<file path="src/rtl/hnext_tile_sched.sv">
// hnext_tile_sched: tile sequencer for the h_next FP16 adder array.
// Sweeps an (NH, NP, NN) tile grid, launches one tile per accepted operand beat,
// follows each tile through the fixed-latency adder with a tag pipe, and hands
// the write-back address of each result out in launch order. A credit count
// (tiles in flight plus queued tags) keeps the external result FIFO from overflowing.
// Optional build macro: HNEXT_SCHED_CHECK_EN enables a sticky err_o that flags
// any cycle where the adder's valid output disagrees with the tag pipe.
module hnext_tile_sched #(
    parameter int A_LAT      = 11,
    parameter int FIFO_DEPTH = 16,
    parameter int CNT_W      = 8,
    parameter int ADDR_W     = 16
) (
    input  logic              clk,
    input  logic              rst,
    input  logic              start_i,
    input  logic [CNT_W-1:0]  cfg_nh_i,
    input  logic [CNT_W-1:0]  cfg_np_i,
    input  logic [CNT_W-1:0]  cfg_nn_i,
    output logic              busy_o,
    output logic              done_o,
    input  logic              in_valid_i,
    output logic              in_ready_o,
    output logic              add_valid_o,
    input  logic              add_valid_i,
    output logic              wr_valid_o,
    input  logic              wr_ready_i,
    output logic [ADDR_W-1:0] wr_addr_o,
    output logic              err_o
);

    localparam int OCC_W = $clog2(FIFO_DEPTH + 1);
    localparam int PTR_W = (FIFO_DEPTH > 1) ? $clog2(FIFO_DEPTH) : 1;

    typedef enum logic [1:0] {
        S_IDLE  = 2'd0,
        S_RUN   = 2'd1,
        S_DRAIN = 2'd2,
        S_DONE  = 2'd3
    } state_t;

    state_t state_q, state_d;

    // Latched grid size and sweep position
    logic [CNT_W-1:0]  nh_q, np_q, nn_q;
    logic [CNT_W-1:0]  nh_d, np_d, nn_d;
    logic [CNT_W-1:0]  h_q, p_q, n_q;
    logic [CNT_W-1:0]  h_d, p_d, n_d;
    logic [ADDR_W-1:0] addr_q, addr_d;

    // Credit count and tag FIFO state
    logic [OCC_W-1:0]  occ_q, occ_d;
    logic [OCC_W-1:0]  cnt_q, cnt_d;
    logic [PTR_W-1:0]  wr_ptr_q, rd_ptr_q;
    logic [ADDR_W-1:0] tag_mem [FIFO_DEPTH];

    // Tag pipe: stage k holds the tile launched k cycles ago
    logic [A_LAT:1]    pipe_v_q;
    logic [ADDR_W-1:0] pipe_addr_q [1:A_LAT];

    logic launch;
    logic pop;
    logic push;
    logic last_tile;
    logic cfg_zero;

    assign in_ready_o  = (state_q == S_RUN) && (occ_q < OCC_W'(FIFO_DEPTH));
    assign launch      = in_valid_i && in_ready_o;
    assign add_valid_o = launch;
    assign busy_o      = (state_q == S_RUN) || (state_q == S_DRAIN);

    assign push       = pipe_v_q[A_LAT];
    assign wr_valid_o = (cnt_q != '0);
    assign pop        = wr_valid_o && wr_ready_i;
    // Head is only meaningful while a tag is queued; report 0 otherwise
    assign wr_addr_o  = wr_valid_o ? tag_mem[rd_ptr_q] : '0;

    assign last_tile = (h_q == nh_q - 1'b1) && (p_q == np_q - 1'b1) && (n_q == nn_q - 1'b1);
    assign cfg_zero  = (cfg_nh_i == '0) || (cfg_np_i == '0) || (cfg_nn_i == '0);

    // State register
    always_ff @(posedge clk) begin
        if (rst) begin
            state_q <= S_IDLE;
        end else begin
            state_q <= state_d;
        end
    end

    // Next-state and done pulse; drain ends on the cycle the last credit returns
    always_comb begin
        state_d = state_q;
        done_o  = 1'b0;
        case (state_q)
            S_IDLE: begin
                if (start_i) begin
                    state_d = cfg_zero ? S_DONE : S_RUN;
                end
            end
            S_RUN: begin
                if (launch && last_tile) begin
                    state_d = S_DRAIN;
                end
            end
            S_DRAIN: begin
                if (occ_d == '0) begin
                    state_d = S_DONE;
                end
            end
            S_DONE: begin
                done_o  = 1'b1;
                state_d = S_IDLE;
            end
            default: state_d = S_IDLE;
        endcase
    end

    // Sweep counters: n fastest, then p, then h; addr tracks (h*NP+p)*NN+n linearly
    always_comb begin
        nh_d   = nh_q;
        np_d   = np_q;
        nn_d   = nn_q;
        h_d    = h_q;
        p_d    = p_q;
        n_d    = n_q;
        addr_d = addr_q;
        if (state_q == S_IDLE && start_i) begin
            nh_d   = cfg_nh_i;
            np_d   = cfg_np_i;
            nn_d   = cfg_nn_i;
            h_d    = '0;
            p_d    = '0;
            n_d    = '0;
            addr_d = '0;
        end else if (launch) begin
            addr_d = addr_q + 1'b1;
            if (n_q == nn_q - 1'b1) begin
                n_d = '0;
                if (p_q == np_q - 1'b1) begin
                    p_d = '0;
                    h_d = h_q + 1'b1;
                end else begin
                    p_d = p_q + 1'b1;
                end
            end else begin
                n_d = n_q + 1'b1;
            end
        end
    end

    // Counter and config registers
    always_ff @(posedge clk) begin
        if (rst) begin
            nh_q   <= '0;
            np_q   <= '0;
            nn_q   <= '0;
            h_q    <= '0;
            p_q    <= '0;
            n_q    <= '0;
            addr_q <= '0;
        end else begin
            nh_q   <= nh_d;
            np_q   <= np_d;
            nn_q   <= nn_d;
            h_q    <= h_d;
            p_q    <= p_d;
            n_q    <= n_d;
            addr_q <= addr_d;
        end
    end

    // Tag pipe valid bits shift every cycle; the pipe never stalls
    always_ff @(posedge clk) begin
        if (rst) begin
            pipe_v_q <= '0;
        end else begin
            pipe_v_q <= {pipe_v_q[A_LAT-1:1], launch};
        end
    end

    // Tag pipe address stages, one register per adder stage
    generate
        for (genvar gi = 1; gi <= A_LAT; gi++) begin : g_pipe
            always_ff @(posedge clk) begin
                if (rst) begin
                    pipe_addr_q[gi] <= '0;
                end else if (gi == 1) begin
                    pipe_addr_q[gi] <= addr_q;
                end else begin
                    pipe_addr_q[gi] <= pipe_addr_q[(gi > 1) ? gi - 1 : 1];
                end
            end
        end
    endgenerate

    // Credit: a pop frees its slot only from the next cycle on
    always_comb begin
        occ_d = occ_q;
        case ({launch, pop})
            2'b10:   occ_d = occ_q + 1'b1;
            2'b01:   occ_d = occ_q - 1'b1;
            default: occ_d = occ_q;
        endcase
    end

    // Tag FIFO occupancy; push and pop together leave it unchanged
    always_comb begin
        cnt_d = cnt_q;
        case ({push, pop})
            2'b10:   cnt_d = cnt_q + 1'b1;
            2'b01:   cnt_d = cnt_q - 1'b1;
            default: cnt_d = cnt_q;
        endcase
    end

    // Credit count, FIFO count and pointers
    always_ff @(posedge clk) begin
        if (rst) begin
            occ_q    <= '0;
            cnt_q    <= '0;
            wr_ptr_q <= '0;
            rd_ptr_q <= '0;
        end else begin
            occ_q <= occ_d;
            cnt_q <= cnt_d;
            if (push) begin
                wr_ptr_q <= (wr_ptr_q == PTR_W'(FIFO_DEPTH - 1)) ? '0 : wr_ptr_q + 1'b1;
            end
            if (pop) begin
                rd_ptr_q <= (rd_ptr_q == PTR_W'(FIFO_DEPTH - 1)) ? '0 : rd_ptr_q + 1'b1;
            end
        end
    end

    // Tag FIFO storage; contents are don't-care until written
    always_ff @(posedge clk) begin
        if (push) begin
            tag_mem[wr_ptr_q] <= pipe_addr_q[A_LAT];
        end
    end

`ifdef HNEXT_SCHED_CHECK_EN
    logic err_q;

    // Sticky flag: adder valid must line up with the last tag-pipe stage
    always_ff @(posedge clk) begin
        if (rst) begin
            err_q <= 1'b0;
        end else if (add_valid_i != pipe_v_q[A_LAT]) begin
            err_q <= 1'b1;
        end
    end

    assign err_o = err_q;
`else
    logic unused_add_valid;

    assign unused_add_valid = add_valid_i;
    assign err_o            = 1'b0;
`endif

endmodule

</file>
<file path="config.mk">
export PLATFORM = asap7
export DESIGN_NAME = hnext_tile_sched
export DESIGN_NICKNAME = d
export VERILOG_FILES = /design/src/rtl/hnext_tile_sched.sv
export SDC_FILE = /design/constraint.sdc
export NUM_CORES = 1
export LEC_CHECK = 0
export BUFFER_PORTS_ARGS = -buffer_cell BUFx3_ASAP7_75t_R
export CORE_MARGIN = 1.5
export CORE_UTILIZATION = 48
export CORNER = TC
export CTS_CLUSTER_SIZE = 25
export DETAILED_ROUTE_END_ITERATION = 6
export PLACE_DENSITY = 0.81
export SLEW_MARGIN = 15
export SYNTH_ARGS = -nofsm -noshare
export SYNTH_HDL_FRONTEND = slang
export SYNTH_SLANG_ARGS = --single-unit
</file>
<file path="constraint.sdc">
# times in ps, capacitances in fF
create_clock -name clk -period 370 [get_ports clk]
set_input_delay 18.5 -clock clk [delete_from_list [all_inputs] [get_ports clk]]
set_output_delay 18.5 -clock clk [all_outputs]
set_load 3 [all_outputs]
</file>
<file path="asap7_excerpts/config.mk">
# Excerpt of asap7/config.mk
# The design's config.mk overrides what is set with ?=.
export DONT_USE_CELLS          = *x1p*_ASAP7* *xp*_ASAP7*
export DONT_USE_CELLS          += SDF* ICG*
export PLACE_DENSITY ?= 0.60
export MIN_ROUTING_LAYER       ?= M2
export MIN_CLK_ROUTING_LAYER   ?= M4
export MAX_ROUTING_LAYER       ?= M7
</file>
<file path="asap7_excerpts/tech.lef">
# Excerpt of asap7/lef/asap7_tech_1x_201209.lef
LAYER M2
  TYPE ROUTING ;
  DIRECTION HORIZONTAL ;
  WIDTH 0.018 ;
  PITCH 0.045 0.036 ;
END M2
LAYER M3
  TYPE ROUTING ;
  DIRECTION VERTICAL ;
  PITCH 0.036 ;
  WIDTH 0.018 ;
END M3
LAYER M4
  TYPE ROUTING ;
  DIRECTION HORIZONTAL ;
  PITCH 0.048 ;
  WIDTH 0.024 ;
END M4
LAYER M5
  TYPE ROUTING ;
  DIRECTION VERTICAL ;
  PITCH 0.048 ;
  WIDTH 0.024 ;
END M5
LAYER M6
  TYPE ROUTING ;
  DIRECTION HORIZONTAL ;
  PITCH 0.064 ;
  WIDTH 0.032 ;
END M6
LAYER M7
  TYPE ROUTING ;
  DIRECTION VERTICAL ;
  PITCH 0.064 ;
  WIDTH 0.032 ;
  TYPE ROUTING ;
  DIRECTION VERTICAL ;
END M7
# Excerpt of asap7/lef/asap7sc7p5t_28_R_1x_220121a.lef
SITE asap7sc7p5t
  CLASS CORE ;
  SIZE 0.054 BY 0.270 ;
END asap7sc7p5t
</file>
<file path="asap7_excerpts/setRC.tcl">
# Excerpt of asap7/setRC.tcl
# kohm/um and fF/um, for estimates until the routed wires are extracted.
set_layer_rc -layer M2 -resistance 4.62311E-02 -capacitance 1.84542E-01
set_layer_rc -layer M3 -resistance 3.63251E-02 -capacitance 1.53955E-01
set_layer_rc -layer M4 -resistance 2.03083E-02 -capacitance 1.89434E-01
set_layer_rc -layer M5 -resistance 1.93005E-02 -capacitance 1.71593E-01
set_layer_rc -layer M6 -resistance 1.18619E-02 -capacitance 1.76146E-01
set_layer_rc -layer M7 -resistance 1.25311E-02 -capacitance 1.47030E-01
set_wire_rc -signal -resistance 3.23151E-02 -capacitance 1.73323E-01
set_wire_rc -clock -resistance 5.13971E-02 -capacitance 1.44549E-01
</file>
<file path="asap7_excerpts/cells.lib">
/* Excerpt of the cell library that the flow read, with its values unchanged. It holds, for a
   selection of cell families, the type with the most total area after synthesis of run 1. It also
   covers part of the worst setup path after synthesis of run 1. Some of that path's arcs have their
   delay table, with only the index points near the path's slews and loads. Of an arc's conditions,
   only those that set its delay on the path are kept. The other tables are samples, cut to their
   first index points. Units and nominal conditions, the same in each file, are given once. Other
   cells, attributes and tables are omitted. */
/* asap7/lib/NLDM/asap7sc7p5t_AO_RVT_TT_nldm_211120.lib.gz */
library (asap7sc7p5t_AO_RVT_TT_nldm_211120) {
  delay_model : table_lookup;
  capacitive_load_unit (1,ff);
  leakage_power_unit : "1pW";
  time_unit : "1ps";
  voltage_unit : "1V";
  nom_temperature : 25;
  nom_voltage : 0.7;
  operating_conditions (PVT_0P7V_25C) {
    process : 1;
    temperature : 25;
    voltage : 0.7;
  }
  cell (AOI21x1_ASAP7_75t_R) {
    area : 0.11664;
    leakage_power () {
      value : 126.959;
    }
    pin (Y) {
      direction : output;
      function : "(!A1 * !B) + (!A2 * !B)";
    }
    pin (A1) {
      direction : input;
      capacitance : 1.11252;
    }
    pin (A2) {
      direction : input;
      capacitance : 0.963289;
    }
    pin (B) {
      direction : input;
      capacitance : 1.13437;
    }
  }
}
/* asap7/lib/NLDM/asap7sc7p5t_INVBUF_RVT_TT_nldm_220122.lib.gz */
library (asap7sc7p5t_INVBUF_RVT_TT_nldm_211120) {
  lu_table_template (delay_template_7x7_x1) {
    variable_1 : input_net_transition;
    variable_2 : total_output_net_capacitance;
  }
  cell (BUFx3_ASAP7_75t_R) {
    area : 0.08748;
    pin (Y) {
      direction : output;
      function : "A";
      timing () {
        related_pin : "A";
        timing_sense : positive_unate;
        timing_type : combinational;
        cell_fall (delay_template_7x7_x1) {
          index_1 ("10, 20, 40");
          index_2 ("2.88, 5.76");
          values ( \
            "20.5664, 24.3236", \
            "24.2364, 27.9728", \
            "30.5576, 34.4179" \
          );
        }
      }
    }
    pin (A) {
      direction : input;
      capacitance : 0.62959;
    }
  }
}
/* asap7/lib/NLDM/asap7sc7p5t_OA_RVT_TT_nldm_211120.lib.gz */
library (asap7sc7p5t_OA_RVT_TT_nldm_211120) {
  cell (OA211x2_ASAP7_75t_R) {
    area : 0.11664;
    leakage_power () {
      value : 158.446;
    }
    pin (Y) {
      direction : output;
      function : "(A1 * B * C) + (A2 * B * C)";
    }
    pin (A1) {
      direction : input;
      capacitance : 0.488092;
    }
    pin (A2) {
      direction : input;
      capacitance : 0.516908;
    }
    pin (B) {
      direction : input;
      capacitance : 0.393812;
    }
    pin (C) {
      direction : input;
      capacitance : 0.404454;
    }
  }
}
/* asap7/lib/NLDM/asap7sc7p5t_SEQ_RVT_TT_nldm_220123.lib */
library (asap7sc7p5t_SEQ_RVT_TT_nldm_220123) {
  lu_table_template (delay_template_7x7) {
    variable_1 : input_net_transition;
    variable_2 : total_output_net_capacitance;
  }
  power_lut_template (passive_power_template_7x1) {
    variable_1 : input_transition_time;
  }
  cell (DFFHQNx1_ASAP7_75t_R) {
    area : 0.2916;
    leakage_power () {
      value : 229.737;
    }
    pin (QN) {
      direction : output;
      function : "IQN";
      timing () {
        related_pin : "CLK";
        timing_sense : non_unate;
        timing_type : rising_edge;
        cell_fall (delay_template_7x7) {
          index_1 ("5, 10");
          index_2 ("1.44, 2.88, 5.76, 11.52");
          values ( \
            "50.6291, 58.9449, 71.3712, 92.0028", \
            "52.3665, 60.6831, 73.1098, 93.7363" \
          );
        }
      }
    }
    pin (CLK) {
      direction : input;
      capacitance : 0.474736;
      internal_power () {
        when : "(!D * !QN)";
        fall_power (passive_power_template_7x1) {
          index_1 ("5, 10");
          values ( \
            "0.573837, 0.570405" \
          );
        }
      }
    }
    pin (D) {
      direction : input;
      capacitance : 0.558822;
    }
    ff (IQN,IQNN) {
      clocked_on : "CLK";
      next_state : "!D";
    }
  }
}
/* asap7/lib/NLDM/asap7sc7p5t_SIMPLE_RVT_TT_nldm_211120.lib.gz */
library (asap7sc7p5t_SIMPLE_RVT_TT_nldm_211120) {
  lu_table_template (delay_template_7x7_x1) {
    variable_1 : input_net_transition;
    variable_2 : total_output_net_capacitance;
  }
  cell (AND2x4_ASAP7_75t_R) {
    area : 0.1458;
    pin (Y) {
      direction : output;
      function : "(A * B)";
      timing () {
        related_pin : "B";
        timing_sense : positive_unate;
        timing_type : combinational;
        cell_rise (delay_template_7x7_x1) {
          index_1 ("10, 20");
          index_2 ("2.88, 5.76");
          values ( \
            "20.1789, 23.7591", \
            "23.3771, 26.9482" \
          );
        }
      }
    }
    pin (A) {
      direction : input;
      capacitance : 1.02282;
    }
    pin (B) {
      direction : input;
      capacitance : 0.986417;
    }
  }
  cell (NAND2x1_ASAP7_75t_R) {
    area : 0.08748;
    leakage_power () {
      value : 91.2355;
    }
    pin (Y) {
      direction : output;
      function : "(!A) + (!B)";
    }
    pin (A) {
      direction : input;
      capacitance : 0.990183;
    }
    pin (B) {
      direction : input;
      capacitance : 0.990331;
    }
  }
  cell (NOR2x1_ASAP7_75t_R) {
    area : 0.08748;
    leakage_power () {
      value : 82.0628;
    }
    pin (Y) {
      direction : output;
      function : "(!A * !B)";
    }
    pin (A) {
      direction : input;
      capacitance : 1.00136;
    }
    pin (B) {
      direction : input;
      capacitance : 1.01718;
    }
  }
  cell (OR2x2_ASAP7_75t_R) {
    area : 0.08748;
    pin (Y) {
      direction : output;
      function : "(A) + (B)";
      timing () {
        related_pin : "A";
        timing_sense : positive_unate;
        timing_type : combinational;
        cell_fall (delay_template_7x7_x1) {
          index_1 ("40, 80, 160");
          index_2 ("1.44, 2.88");
          values ( \
            "31.9169, 35.3714", \
            "38.7276, 42.3863", \
            "48.0485, 51.9842" \
          );
        }
      }
    }
    pin (A) {
      direction : input;
      capacitance : 0.506717;
    }
    pin (B) {
      direction : input;
      capacitance : 0.520764;
    }
  }
  cell (OR3x1_ASAP7_75t_R) {
    area : 0.08748;
    pin (Y) {
      direction : output;
      function : "(A) + (B) + (C)";
      timing () {
        related_pin : "C";
        timing_sense : positive_unate;
        timing_type : combinational;
        cell_fall (delay_template_7x7_x1) {
          index_1 ("10, 20");
          index_2 ("0.72, 1.44, 2.88");
          values ( \
            "29.074, 32.6708, 38.621", \
            "31.1625, 34.7543, 40.6799" \
          );
        }
      }
    }
    pin (A) {
      direction : input;
      capacitance : 0.591509;
    }
    pin (B) {
      direction : input;
      capacitance : 0.553062;
    }
    pin (C) {
      direction : input;
      capacitance : 0.553348;
    }
  }
  cell (OR5x1_ASAP7_75t_R) {
    area : 0.11664;
    pin (Y) {
      direction : output;
      function : "(A) + (B) + (C) + (D) + (E)";
      timing () {
        related_pin : "E";
        timing_sense : positive_unate;
        timing_type : combinational;
        cell_fall (delay_template_7x7_x1) {
          index_1 ("5, 10, 20, 40, 80");
          index_2 ("0.72, 1.44, 2.88, 5.76");
          values ( \
            "45.4282, 49.9858, 57.2298, 69.0952", \
            "46.5301, 51.051, 58.3369, 70.1981", \
            "48.4148, 52.9409, 60.2208, 72.0801", \
            "51.6454, 56.1852, 63.4548, 75.3126", \
            "56.4926, 61.1164, 68.4875, 80.4544" \
          );
        }
      }
    }
    pin (A) {
      direction : input;
      capacitance : 0.516661;
    }
    pin (B) {
      direction : input;
      capacitance : 0.469667;
    }
    pin (C) {
      direction : input;
      capacitance : 0.468006;
    }
    pin (D) {
      direction : input;
      capacitance : 0.468636;
    }
    pin (E) {
      direction : input;
      capacitance : 0.505944;
    }
  }
  cell (XOR2x2_ASAP7_75t_R) {
    area : 0.16038;
    pin (Y) {
      direction : output;
      function : "(A * !B) + (!A * B)";
      timing () {
        related_pin : "B";
        timing_sense : negative_unate;
        timing_type : combinational;
        when : "A";
        cell_rise (delay_template_7x7_x1) {
          index_1 ("20, 40");
          index_2 ("1.44, 2.88");
          values ( \
            "37.7394, 41.5295", \
            "43.6157, 47.4716" \
          );
        }
      }
    }
    pin (A) {
      direction : input;
      capacitance : 0.920837;
    }
    pin (B) {
      direction : input;
      capacitance : 0.972031;
    }
  }
}
</file>
# Use of the excerpt's cells after synthesis of run 1
[synth_cells_by_type] cell_type="DFFHQNx1" count=531 area_um2=154.840
[synth_cells_by_type] cell_type="NAND2x1" count=313 area_um2=27.381
[synth_cells_by_type] cell_type="OA211x2" count=161 area_um2=18.779
[synth_cells_by_type] cell_type="NOR2x1" count=207 area_um2=18.108
[synth_cells_by_type] cell_type="AOI21x1" count=126 area_um2=14.697
[synth_cells_by_type] cell_type="OR3x1" count=99 area_um2=8.661
[synth_cells_by_type] cell_type="XOR2x2" count=21 area_um2=3.368
[synth_cells_by_type] cell_type="OR2x2" count=13 area_um2=1.137
[synth_cells_by_type] cell_type="OR5x1" count=9 area_um2=1.050
[synth_cells_by_type] cell_type="AND2x4" count=1 area_um2=0.146
[synth_cells_by_type] cell_type="BUFx3" count=1 area_um2=0.087
[synth_cells_by_type] cell_type="types not in the excerpt (20)" count=832 area_um2=69.911
[synth_cells_by_type] cell_type="all cells" count=2314 area_um2=318.165

# Cell delays on the worst setup path before layout of run 1
# No wires, ideal clock.
[synth_path_start] path_kind="reg2reg" launch_clk_at_ps=0.0
[synth_path_arcs] cell_type="DFFHQNx1" pins="CLK to QN" edges="rise to fall" input_transition_ps=0.0 fanout=5 load_fF=3.78 arc_delay_ps=61.1 out_arrival_ps=61.1
[synth_path_arcs] cell_type="OR2x2" pins="A to Y" edges="fall to fall" input_transition_ps=40.6 fanout=2 load_fF=1.03 arc_delay_ps=31.0 out_arrival_ps=92.1
[synth_path_arcs] cell_type="OR5x1" pins="E to Y" edges="fall to fall" input_transition_ps=10.5 fanout=6 load_fF=4.06 arc_delay_ps=63.3 out_arrival_ps=155.4
[synth_path_arcs] cell_type="OR5x1" pins="E to Y" edges="fall to fall" input_transition_ps=39.2 fanout=3 load_fF=2.02 arc_delay_ps=59.0 out_arrival_ps=214.4
[synth_path_arcs] cell_type="OR5x1" pins="E to Y" edges="fall to fall" input_transition_ps=25.8 fanout=1 load_fF=0.63 arc_delay_ps=48.8 out_arrival_ps=263.2
[synth_path_arcs] cell_type="BUFx3" pins="A to Y" edges="fall to fall" input_transition_ps=15.6 fanout=6 load_fF=4.50 arc_delay_ps=24.7 out_arrival_ps=287.9
[synth_path_arcs] cell_type="OR3x1" pins="C to Y" edges="fall to fall" input_transition_ps=14.8 fanout=3 load_fF=2.46 arc_delay_ps=37.9 out_arrival_ps=325.8
[synth_path_arcs] cell_type="XOR2x2" pins="B to Y" edges="fall to rise" input_transition_ps=24.0 fanout=1 load_fF=0.99 arc_delay_ps=37.7 out_arrival_ps=363.5
[synth_path_arcs] cell_type="AND2x4" pins="B to Y" edges="rise to rise" input_transition_ps=11.3 fanout=1 load_fF=0.56 arc_delay_ps=17.7 out_arrival_ps=381.2
[synth_path_end] arrival_time_ps=381.2 required_ps=355.2 setup_slack_ps=-26.0

==> impl_metrics.json, run 1 <==
{
  "outcome": "finished with violations",
  "violations": "setup timing",
  "portBuffers": 49,
  "setup_viol": 16,
  "synthFlopType": "DFFHQNx1",
  "crit_path_start_kind": "register",
  "relSlewSlack_pct": 24.6,
  "diodes": 0,
  "fin_skew_ps": 10.7,
  "synth_cell_types": 31,
  "utilization_pct": 53.5,
  "die_width_microns": 28.7,
  "finalCritPeriodShare_pct": 112,
  "async_reset_ff_share_pct": 0,
  "syn_inst": 2314,
  "rsz0062_at_grt": "yes",
  "arrival_ps": 395,
  "drt_iter0_markers": 546,
  "ff2ff_setup_slack_ps": 4,
  "grt_pass1_vias": 18445,
  "p_leak_nw": 347,
  "tightest_slew_ps": 241,
  "placed_cells": 2493,
  "clock-sinks": 531,
  "num_io_pins": 52,
  "m2_length_microns": 2120,
  "end_kind": "primary output",
  "area_growth_syn_to_layout_pct": 9.71,
  "drive_above_1_share_pct": 32.9,
  "yosysWarnings": 3,
  "grtUsageTotal_pct": 8.15,
  "synth_nets": 2347,
  "stdcell_count": 2662,
  "worst-setup-path-type": "register to primary output",
  "synthDominantAreaCellType": "DFFHQNx1",
  "synth_area_leaders": "DFFHQNx1, NAND2x1, OA211x2",
  "critPathSlowestCell": "DFFHQNx3",
  "crit_chain": "BUFx16f > BUFx4f > OA211x2 > OR3x1 > AND3x1 > OA21x2 > BUFx6f",
  "slew_viol_final": 0,
  "synth_area_sq_um": 318,
  "clk_pin_slew_worst_paths_ps": 19,
  "power_density_mw_per_mm2": 12900,
  "ys_seq_area_share_pct": 48.7,
  "cts_tree": "done",
  "grt_pass1_wl_microns": 9070,
  "place.gp.congestion": 0.566,
  "num_rows": 94,
  "cts_buffers": 27,
  "setup-tns-final_ps": -649,
  "dpl_cell_area_sq_um": 323,
  "ys_ff_latch": 531,
  "clock.fmax_ghz": 2.42,
  "synth_top_area_share_pct": 48.7,
  "core_sq_um": 652,
  "routed_wirelength_microns": 5810,
  "nets": 2444,
  "hpwl_microns": 3430,
  "crit_path_max_incr_delay_ps": 81,
  "final_area_sq_um": 349,
  "fillers": 2715,
  "drtPass1Iterations": 4,
  "syn_avg_cell_area_sq_um": 0.137,
  "vdd_drop_max_mv": 7.56,
  "synth_commonest_cells": "DFFHQNx1, NAND2x1, NOR2x1",
  "ant_nets": 0,
  "cts_buffer_depth": 3,
  "start_util_pct": 48.8,
  "synth.most_common_cell": "DFFHQNx1",
  "cts_root_buffer": "BUFx8",
  "max-cap-violations": 0,
  "grt_max_degree": 152,
  "critPathMaxFanout": 12,
  "fin_crit_ps": 413,
  "dieHeight_microns": 28.7,
  "hp-class": "input pin to register",
  "die_area_sq_um": 826,
  "m4WireLength_microns": 575,
  "hold_violations": 0,
  "gr-total-overflow": 0,
  "htreeDepth": 1,
  "fin_ws_ps": -43.0,
  "finalPower_w": 0.00449,
  "vias": 19741,
  "required_ps": 352,
  "drc": 0,
  "avgViaCountPerCell": 7.42,
  "wl_per_cell_microns": 2.18,
  "clkLatencyLatePin_ps": 101,
  "m3_length_microns": 3010
}
## metrics by stage
step	setup slack, ps	hold slack, ps
2_1_floorplan	-7.16	37.9
5_1_grt	-57.0	3.18
3_3_place_gp	-0.259	48.8
3_5_place_dp	-3.85	49.1
4_1_cts	-43.8	1.67
6_report	-43.0	8.74
## layout by cell type (no fill, tap or decap), types with 2 or more instances in the layout
| cell | count |
|---|---|
| NAND3x1 | 2 |
| AND2x2 | 118 |
| BUFx10 | 4 |
| OR5x1 | 9 |
| BUFx4f | 6 |
| BUFx12f | 19 |
| NOR2x1 | 206 |
| OA21x2 | 163 |
| XOR2x2 | 21 |
| NAND2x2 | 4 |
| AO21x1 | 14 |
| OR2x2 | 13 |
| DFFHQNx1 | 530 |
| BUFx16f | 26 |
| OR3x2 | 2 |
| OR3x1 | 97 |
| OR4x1 | 16 |
| INVx1 | 169 |
| NAND2x1 | 309 |
| OA211x2 | 161 |
| XNOR2x2 | 33 |
| AO32x1 | 2 |
| AND5x1 | 7 |
| OAI21x1 | 20 |
| AND3x1 | 106 |
| BUFx2 | 104 |
| BUFx8 | 4 |
| AOI21x1 | 126 |
| INVx2 | 2 |
| FAx1 | 3 |
| INVx3 | 4 |
| BUFx3 | 77 |
| BUFx6f | 27 |
| AND4x1 | 9 |
## sequential cells by signal, summed over array words and instances, names as in the netlist, 11 cells and up, named ones only
signal       flops
pipe_addr_q    176
tag_mem        256
addr_q          16
pipe_v_q        11
## final cells by class
cell class	instances	area [sq um]	area share (%)
timing repair buffer	231	24.3	6.98
tie	1	0.0437	0.0125
sequential	531	155	44.4
tap	236	6.88	1.97
multi-input combinational	1448	144	41.3
inverter	171	7.51	2.15
clock buffer	37	9.89	2.83
clock inverter	7	1.20	0.343
## final timing paths
kind,start,to,depth (start not counted)
worst max register to register,nn_q[2]$_SDFFE_PP0P_,p_q[2]$_SDFFE_PP0P_,7
worst max-delay path,register,wr_addr_o[6],7
worst min-delay path,cfg_nh_i[5],nh_q[5]$_SDFFE_PP0P_,5
worst min register to register,pipe_addr_q[0][114]$_SDFF_PP0_,pipe_addr_q[0][130]$_SDFF_PP0_,1
## critical path, delay by kind of cell, from the launching register on
| kind | cells | cell delay (ps) |
|---|---|---|
| AND/OR/NAND/NOR | 2 | 50 |
| buffers and inverters | 3 | 85 |
| flip-flops | 1 | 81 |
| AO/OA/AOI/OAI | 2 | 60 |
## report_power, final
group / switching (W) / leakage (nW) / internal, W / total [W]
clock network: 0.000575 / 16.4 / 0.000573 / 0.00115
registers: 0.0000600 / 116 / 0.00180 / 0.00186
logic: 0.000651 / 215 / 0.000835 / 0.00149
## metal layers
metal	part of all wire, %	up-vias	global-route usage (%)
M7	0	-	0
M6	0.034	0	0
M5	1.9	2	1.14
M3	52	1052	17.8
M1	-	7775	-
M4	9.9	93	1.52
M2	36	10819	18.9
## cell families after synthesis
logic type / Yosys count / share of synthesized area (%)
AOI/OAI and AO/OA: 489 / 17.1
other: 1 / 0.0137
xor gates and xnor gates: 54 / 2.72
and+or+nand+nor: 902 / 25.2
DFF: 531 / 48.7
adders and majority gates: 3 / 0.192
buffers and inverters: 334 / 6.11
## repair_timing
action	in CTS	in global routing
resized for setup	58	39
gates cloned	9	8
pin swaps	2	28
setup buffers	1	6
hold buffers	102	0
endpoints found under the setup margin	17	24
hold endpoints to repair	71	0
(Power assumes the default switching activity.)
==> run 2, diff against run 1 <==
--- a/config.mk
+++ b/config.mk
@@ -16,3 +16,4 @@
 export SYNTH_ARGS = -nofsm -noshare
 export SYNTH_HDL_FRONTEND = slang
 export SYNTH_SLANG_ARGS = --single-unit
+export TNS_END_PERCENT = 20
==> run 2 against run 1 <==
  * First-iteration DRC count down 7.7%
  * Largest power group unchanged
  * Critical path depth unchanged
  * Worst hold slack got worse by 10 ps
  * Critical path type unchanged
  * Final cell count shrank 0.26%
  * The run ends with hold timing, setup timing unresolved
==> impl_metrics.json, run 2 (synthesis gave the netlist of run 1 again) <==
{
  "end_kind": "primary output",
  "required_ps": 352,
  "num_io_pins": 52,
  "largest_reg_flops": 256,
  "setup-tns-final_ps": -695,
  "cts_buffers": 27,
  "crit_path_start_kind": "register",
  "routed_wirelength_microns": 5700,
  "mostFrequentLayoutCell": "DFFHQNx1",
  "area_growth_syn_to_layout_pct": 8.70,
  "cts_root_buffer": "BUFx8",
  "clock-sinks": 531,
  "power_density_mw_per_mm2": 12800,
  "layout_common_cells": "DFFHQNx1, NAND2x1, NOR2x1",
  "grt_pass1_wl_microns": 9060,
  "start_util_pct": 48.8,
  "wl_per_cell_microns": 2.15,
  "cts_tree": "done",
  "gr-total-overflow": 0,
  "rsz0062_at_grt": "yes",
  "fin_ws_ps": -53.7,
  "drive_above_1_share_pct": 32.6,
  "drc": 0,
  "vdd_drop_max_mv": 9.23,
  "hpwl_microns": 3460,
  "drtPass1Iterations": 4,
  "max-cap-violations": 0,
  "die_area_sq_um": 826,
  "finalCritPeriodShare_pct": 115,
  "gr-max-usage-layer": "M2",
  "top_register": "tag_mem",
  "critPathMaxFanout": 37,
  "core_sq_um": 652,
  "violations": "hold timing, setup timing",
  "nets": 2432,
  "ant_nets": 0,
  "vias": 19616,
  "dieHeight_microns": 28.7,
  "hold-worst-slack_ps": -1.68,
  "arrival_ps": 405,
  "fin_skew_ps": 10.4,
  "die_width_microns": 28.7,
  "diodes": 0,
  "dpl_cell_area_sq_um": 323,
  "avgViaCountPerCell": 7.39,
  "worst-setup-path-type": "register to primary output",
  "clkLatencyLatePin_ps": 100,
  "drt_iter0_markers": 504,
  "grt_util_m3_pct": 17.5,
  "grt_pass1_vias": 18344,
  "grt_util_m4_pct": 1.50,
  "hold_violations": 1,
  "grtUsageTotal_pct": 8.14,
  "hp-class": "input pin to register",
  "grt_max_degree": 113,
  "ff2ff_setup_slack_ps": -6,
  "place.gp.congestion": 0.567,
  "clk_pin_slew_worst_paths_ps": 20,
  "p_leak_nw": 338,
  "final_area_sq_um": 346,
  "htreeDepth": 1,
  "setup_viol": 17,
  "cts_buffer_depth": 3,
  "slew_viol_final": 0,
  "outcome": "finished with violations",
  "reg_top3": "tag_mem x256, pipe_addr_q x176, addr_q x16",
  "portBuffers": 49,
  "use_m2_pct": 18.9,
  "num_rows": 94,
  "fin_crit_ps": 424,
  "clock.fmax_ghz": 2.36,
  "tightest_slew_ps": 222,
  "relSlewSlack_pct": 30.6
}
==> run 2: cell count changes in the layout (fill, tap and decap cells not counted), moves of 2 or more <==
cell     delta
BUFx12f    -11
BUFx10      +2
NAND2x1     +2
BUFx3       +3
BUFx2       +6
BUFx6f     -10
NAND2x2     -2
==> run 2: per-stage QoR <==
stage          util, %  hold slack [ps]  cells  power (W)  worst slack (ps)
5_1_grt           53.0             3.12   2655    0.00453             -52.6
2_1_floorplan        -             37.9   2314    0.00296             -7.16
4_1_cts           53.0             3.84   2654    0.00442             -38.4
3_3_place_gp      49.6             48.8   2490    0.00318             -2.49
6_report          53.0            -1.68   2655    0.00442             -53.7
3_5_place_dp      49.6             49.1   2490    0.00320             -10.5
==> run 2: power by group <==
part           internal [W]  total [W]  switching [W]
combinational      0.000781    0.00141       0.000625
sequential          0.00180    0.00186      0.0000591
clock              0.000587    0.00116       0.000575
==> run 2: worst max-delay path, cell delays in order, from the launching register on <==
cell	delay, ps
DFFHQNx3	74
BUFx4f	30
BUFx16f	25
OA211x2	52
OR3x1	31
AND3x1	22
OA21x2	25
BUFx3	21
==> run 2: layer usage <==
metal / share of wire [%] / up-vias / routed length [microns]
M2: 37 / 10738 / 2100
M3: 51 / 1009 / 2900
M7: 0 / - / 0
M1: - / 7755 / -
M6: 0 / 0 / 0
M5: 2.5 / 2 / 142
M4: 9.7 / 112 / 555
==> run 2: final cells by class <==
type                    count  area (sq um)
multi-input cells        1448           144
clock buffers              41          10.2
clock inverters             8          1.24
repair buffers            219          21.1
well taps                 236          6.88
inverters                 171          7.49
flip-flops and latches    531           155
fillers                  2899           307
tie cells                   1        0.0437
==> run 2: worst paths after layout <==
path | end | cells after the start | startpoint
worst max register to register | state_q[0]$_SDFFE_PP0P_ | 10 | occ_q[4]$_SDFF_PP0_
worst max-delay path | wr_addr_o[2] | 7 | register
worst min-delay path | pipe_addr_q[0][140]$_SDFF_PP0_ | 4 | rst
worst min register to register | pipe_addr_q[0][175]$_SDFF_PP0_ | 1 | pipe_addr_q[0][159]$_SDFF_PP0_
==> run 2: timing repair <==
item,in CTS,in global routing
pin swaps,20,4
gates cloned,8,1
resized for setup,43,4
hold buffers,103,0
hold endpoints to repair,66,0
setup buffers,4,0
setup endpoints to repair,18,19
==> run 3, diff against run 2 <==
--- a/config.mk
+++ b/config.mk
@@ -11,7 +11,7 @@
 export CORNER = TC
 export CTS_CLUSTER_SIZE = 25
 export DETAILED_ROUTE_END_ITERATION = 6
-export PLACE_DENSITY = 0.81
+export PLACE_DENSITY = 0.74
 export SLEW_MARGIN = 15
 export SYNTH_ARGS = -nofsm -noshare
 export SYNTH_HDL_FRONTEND = slang
==> run 3 against run 2 <==
  * The run ends with setup timing unresolved
  * Clock skew increased by 1.1 ps
  * Sequential cell count is the same
  * Critical path type unchanged
  * Clock-buffer cell count increased by 3
==> impl_metrics.json, run 3 (synthesis gave the netlist of run 1 again) <==
{
  "hold-worst-slack_ps": 9.88,
  "num_io_pins": 52,
  "worst-setup-path-type": "register to primary output",
  "die_area_sq_um": 826,
  "holdPathEnd": "state_q[1]$_SDFFE_PP0P_",
  "hpwl_microns": 3420,
  "crit_path_start_kind": "register",
  "critPathBufInv": 4,
  "cts_buffer_depth": 3,
  "layout_common_cells": "DFFHQNx1, NAND2x1, NOR2x1",
  "crit_chain": "BUFx6f > BUFx12f > BUFx16f > OA211x2 > OR3x1 > AND3x1 > OA21x2 > BUFx6f",
  "clock-sinks": 531,
  "portBuffers": 49,
  "relSlewSlack_pct": 44.2,
  "arrival_ps": 394,
  "reg_top3": "tag_mem x256, pipe_addr_q x176, addr_q x16",
  "wl_per_cell_microns": 2.16,
  "ff2ff_path_depth": 7,
  "crit_path_max_incr_delay_ps": 81,
  "routed_wirelength_microns": 5730,
  "drive_above_1_share_pct": 32.6,
  "vias": 19560,
  "cts_root_buffer": "BUFx8",
  "hp-class": "input pin to register",
  "clock.fmax_ghz": 2.42,
  "gr-total-overflow": 0,
  "ant_nets": 0,
  "hold_start": "start_i",
  "avgViaCountPerCell": 7.36,
  "fin_crit_ps": 413,
  "p_leak_nw": 341,
  "critPathSlowestCell": "DFFHQNx3",
  "r2r-start": "nn_q[2]$_SDFFE_PP0P_",
  "hold_depth": 7,
  "outcome": "finished with violations",
  "swShare_pct": 28.1,
  "ff2ff_setup_slack_ps": 1,
  "tightest_slew_ps": 178,
  "seqPwrFrac_pct": 41.7,
  "r2r-end": "p_q[2]$_SDFFE_PP0P_",
  "rsz0062_at_grt": "yes",
  "crit_family": "buffers and inverters",
  "mostFrequentLayoutCell": "DFFHQNx1",
  "diodes": 0,
  "critPathMaxFanout": 13,
  "p_sw_w": 0.00125,
  "htreeDepth": 1,
  "drt_iter0_markers": 512,
  "worst-path-stages": 8,
  "p_int_w": 0.00320,
  "setup_viol": 16,
  "hold_violations": 0,
  "core_sq_um": 652,
  "max-cap-violations": 0,
  "grtUsageTotal_pct": 8.18,
  "clkLatencyLatePin_ps": 102,
  "clk_pin_slew_worst_paths_ps": 19,
  "fin_skew_ps": 11.4,
  "drtPass1Iterations": 4,
  "pwr-share-comb_pct": 31.3,
  "cp_common_cell": "BUFx6f",
  "cts_buffers": 27,
  "top_register": "tag_mem",
  "vdd_drop_max_mv": 6.83,
  "violations": "setup timing",
  "dieHeight_microns": 28.7,
  "end_kind": "primary output",
  "place.gp.congestion": 0.555,
  "start_util_pct": 48.8,
  "required_ps": 352,
  "die_width_microns": 28.7,
  "slew_viol_final": 0,
  "area_growth_syn_to_layout_pct": 8.97,
  "power_density_mw_per_mm2": 12800,
  "finalPower_w": 0.00445,
  "largest_reg_flops": 256,
  "grt_max_degree": 104,
  "drc": 0,
  "num_rows": 94,
  "grt_pass1_vias": 18146,
  "finalCritPeriodShare_pct": 112,
  "nets": 2434,
  "p_clk_share_pct": 27.0,
  "grt_pass1_wl_microns": 9040,
  "fin_ws_ps": -42.9,
  "cts_tree": "done"
}
## run 3: changes by cell type in the layout (fill, tap and decap cells not counted), moves of 2 or more
| cell | previous run | this run |
|---|---|---|
| BUFx6f | 17 | 12 |
| BUFx24 | 1 | 4 |
| BUFx12f | 8 | 3 |
| BUFx8 | 5 | 7 |
| BUFx3 | 80 | 86 |
| BUFx16f | 26 | 30 |
## run 3: area by class of cell
class,instances,area (sq um)
Clock buffer,44,11.0
Timing Repair Buffer,221,21.6
Tap cell,236,6.88
Inverter,171,7.49
Clock inverter,6,0.758
Tie cell,1,0.0437
Multi-Input combinational cell,1448,144
Fill cell,2947,306
Sequential cell,531,155
## run 3: worst min-delay path, cell delays in order
cell and delay (ps):
BUFx2 15, BUFx3 16, BUFx2 17, INVx1 9, OA211x2 25, OR3x1 15
NOR2x1 8
## run 3: worst max path at each step
| stage | from | to | slack, ps |
|---|---|---|---|
| 2_1_floorplan | addr_q[0]$_SDFFE_PP0P_ | addr_q[13]$_SDFFE_PP0P_ | -7 |
| 3_3_place_gp | occ_q[4]$_SDFF_PP0_ | state_q[0]$_SDFFE_PP0P_ | 2 |
| 3_5_place_dp | occ_q[4]$_SDFF_PP0_ | state_q[0]$_SDFFE_PP0P_ | -5 |
| 4_1_cts | register | wr_addr_o[6] | -44 |
| 5_1_grt | register | wr_addr_o[9] | -57 |
| 6_report | register | wr_addr_o[6] | -43 |
## run 3: metrics by stage
step	setup WS, ps	area [sq um]	utilization (%)	TNS [ps]	std cells
finish	-42.9	347	53.1	-636	2658
global route	-57.2	347	53.1	-881	2658
CTS	-44.3	347	53.1	-638	2658
detailed placement	-4.96	323	49.5	-4.96	2488
global placement	2.04	323	49.5	0	2488
floorplan	-7.16	318	-	-9.13	2314
## run 3: routing by layer
layer	vias up	routed length [microns]	GRT usage [%]
M7	-	1	0
M6	2	0	0
M5	4	129	1.28
M4	118	535	1.26
M3	1036	2900	17.5
M2	10640	2170	19.5
M1	7760	-	-
## run 3: power groups by stage
stage / Clock (W) / Combinational [W] / Sequential (W)
5_1_grt: 0.00126 / 0.00145 / 0.00186
4_1_cts: 0.00121 / 0.00139 / 0.00186
6_report: 0.00120 / 0.00139 / 0.00186
3_5_place_dp: 0 / 0.00128 / 0.00192
2_1_floorplan: 0 / 0.00105 / 0.00191
3_3_place_gp: 0 / 0.00126 / 0.00192
## run 3: repair_timing
action	in CTS	in global routing
hold buffers	105	0
gates cloned	11	0
pin swaps	28	9
setup buffers	4	0
hold endpoints to repair	89	0
endpoints found under the setup margin	18	24
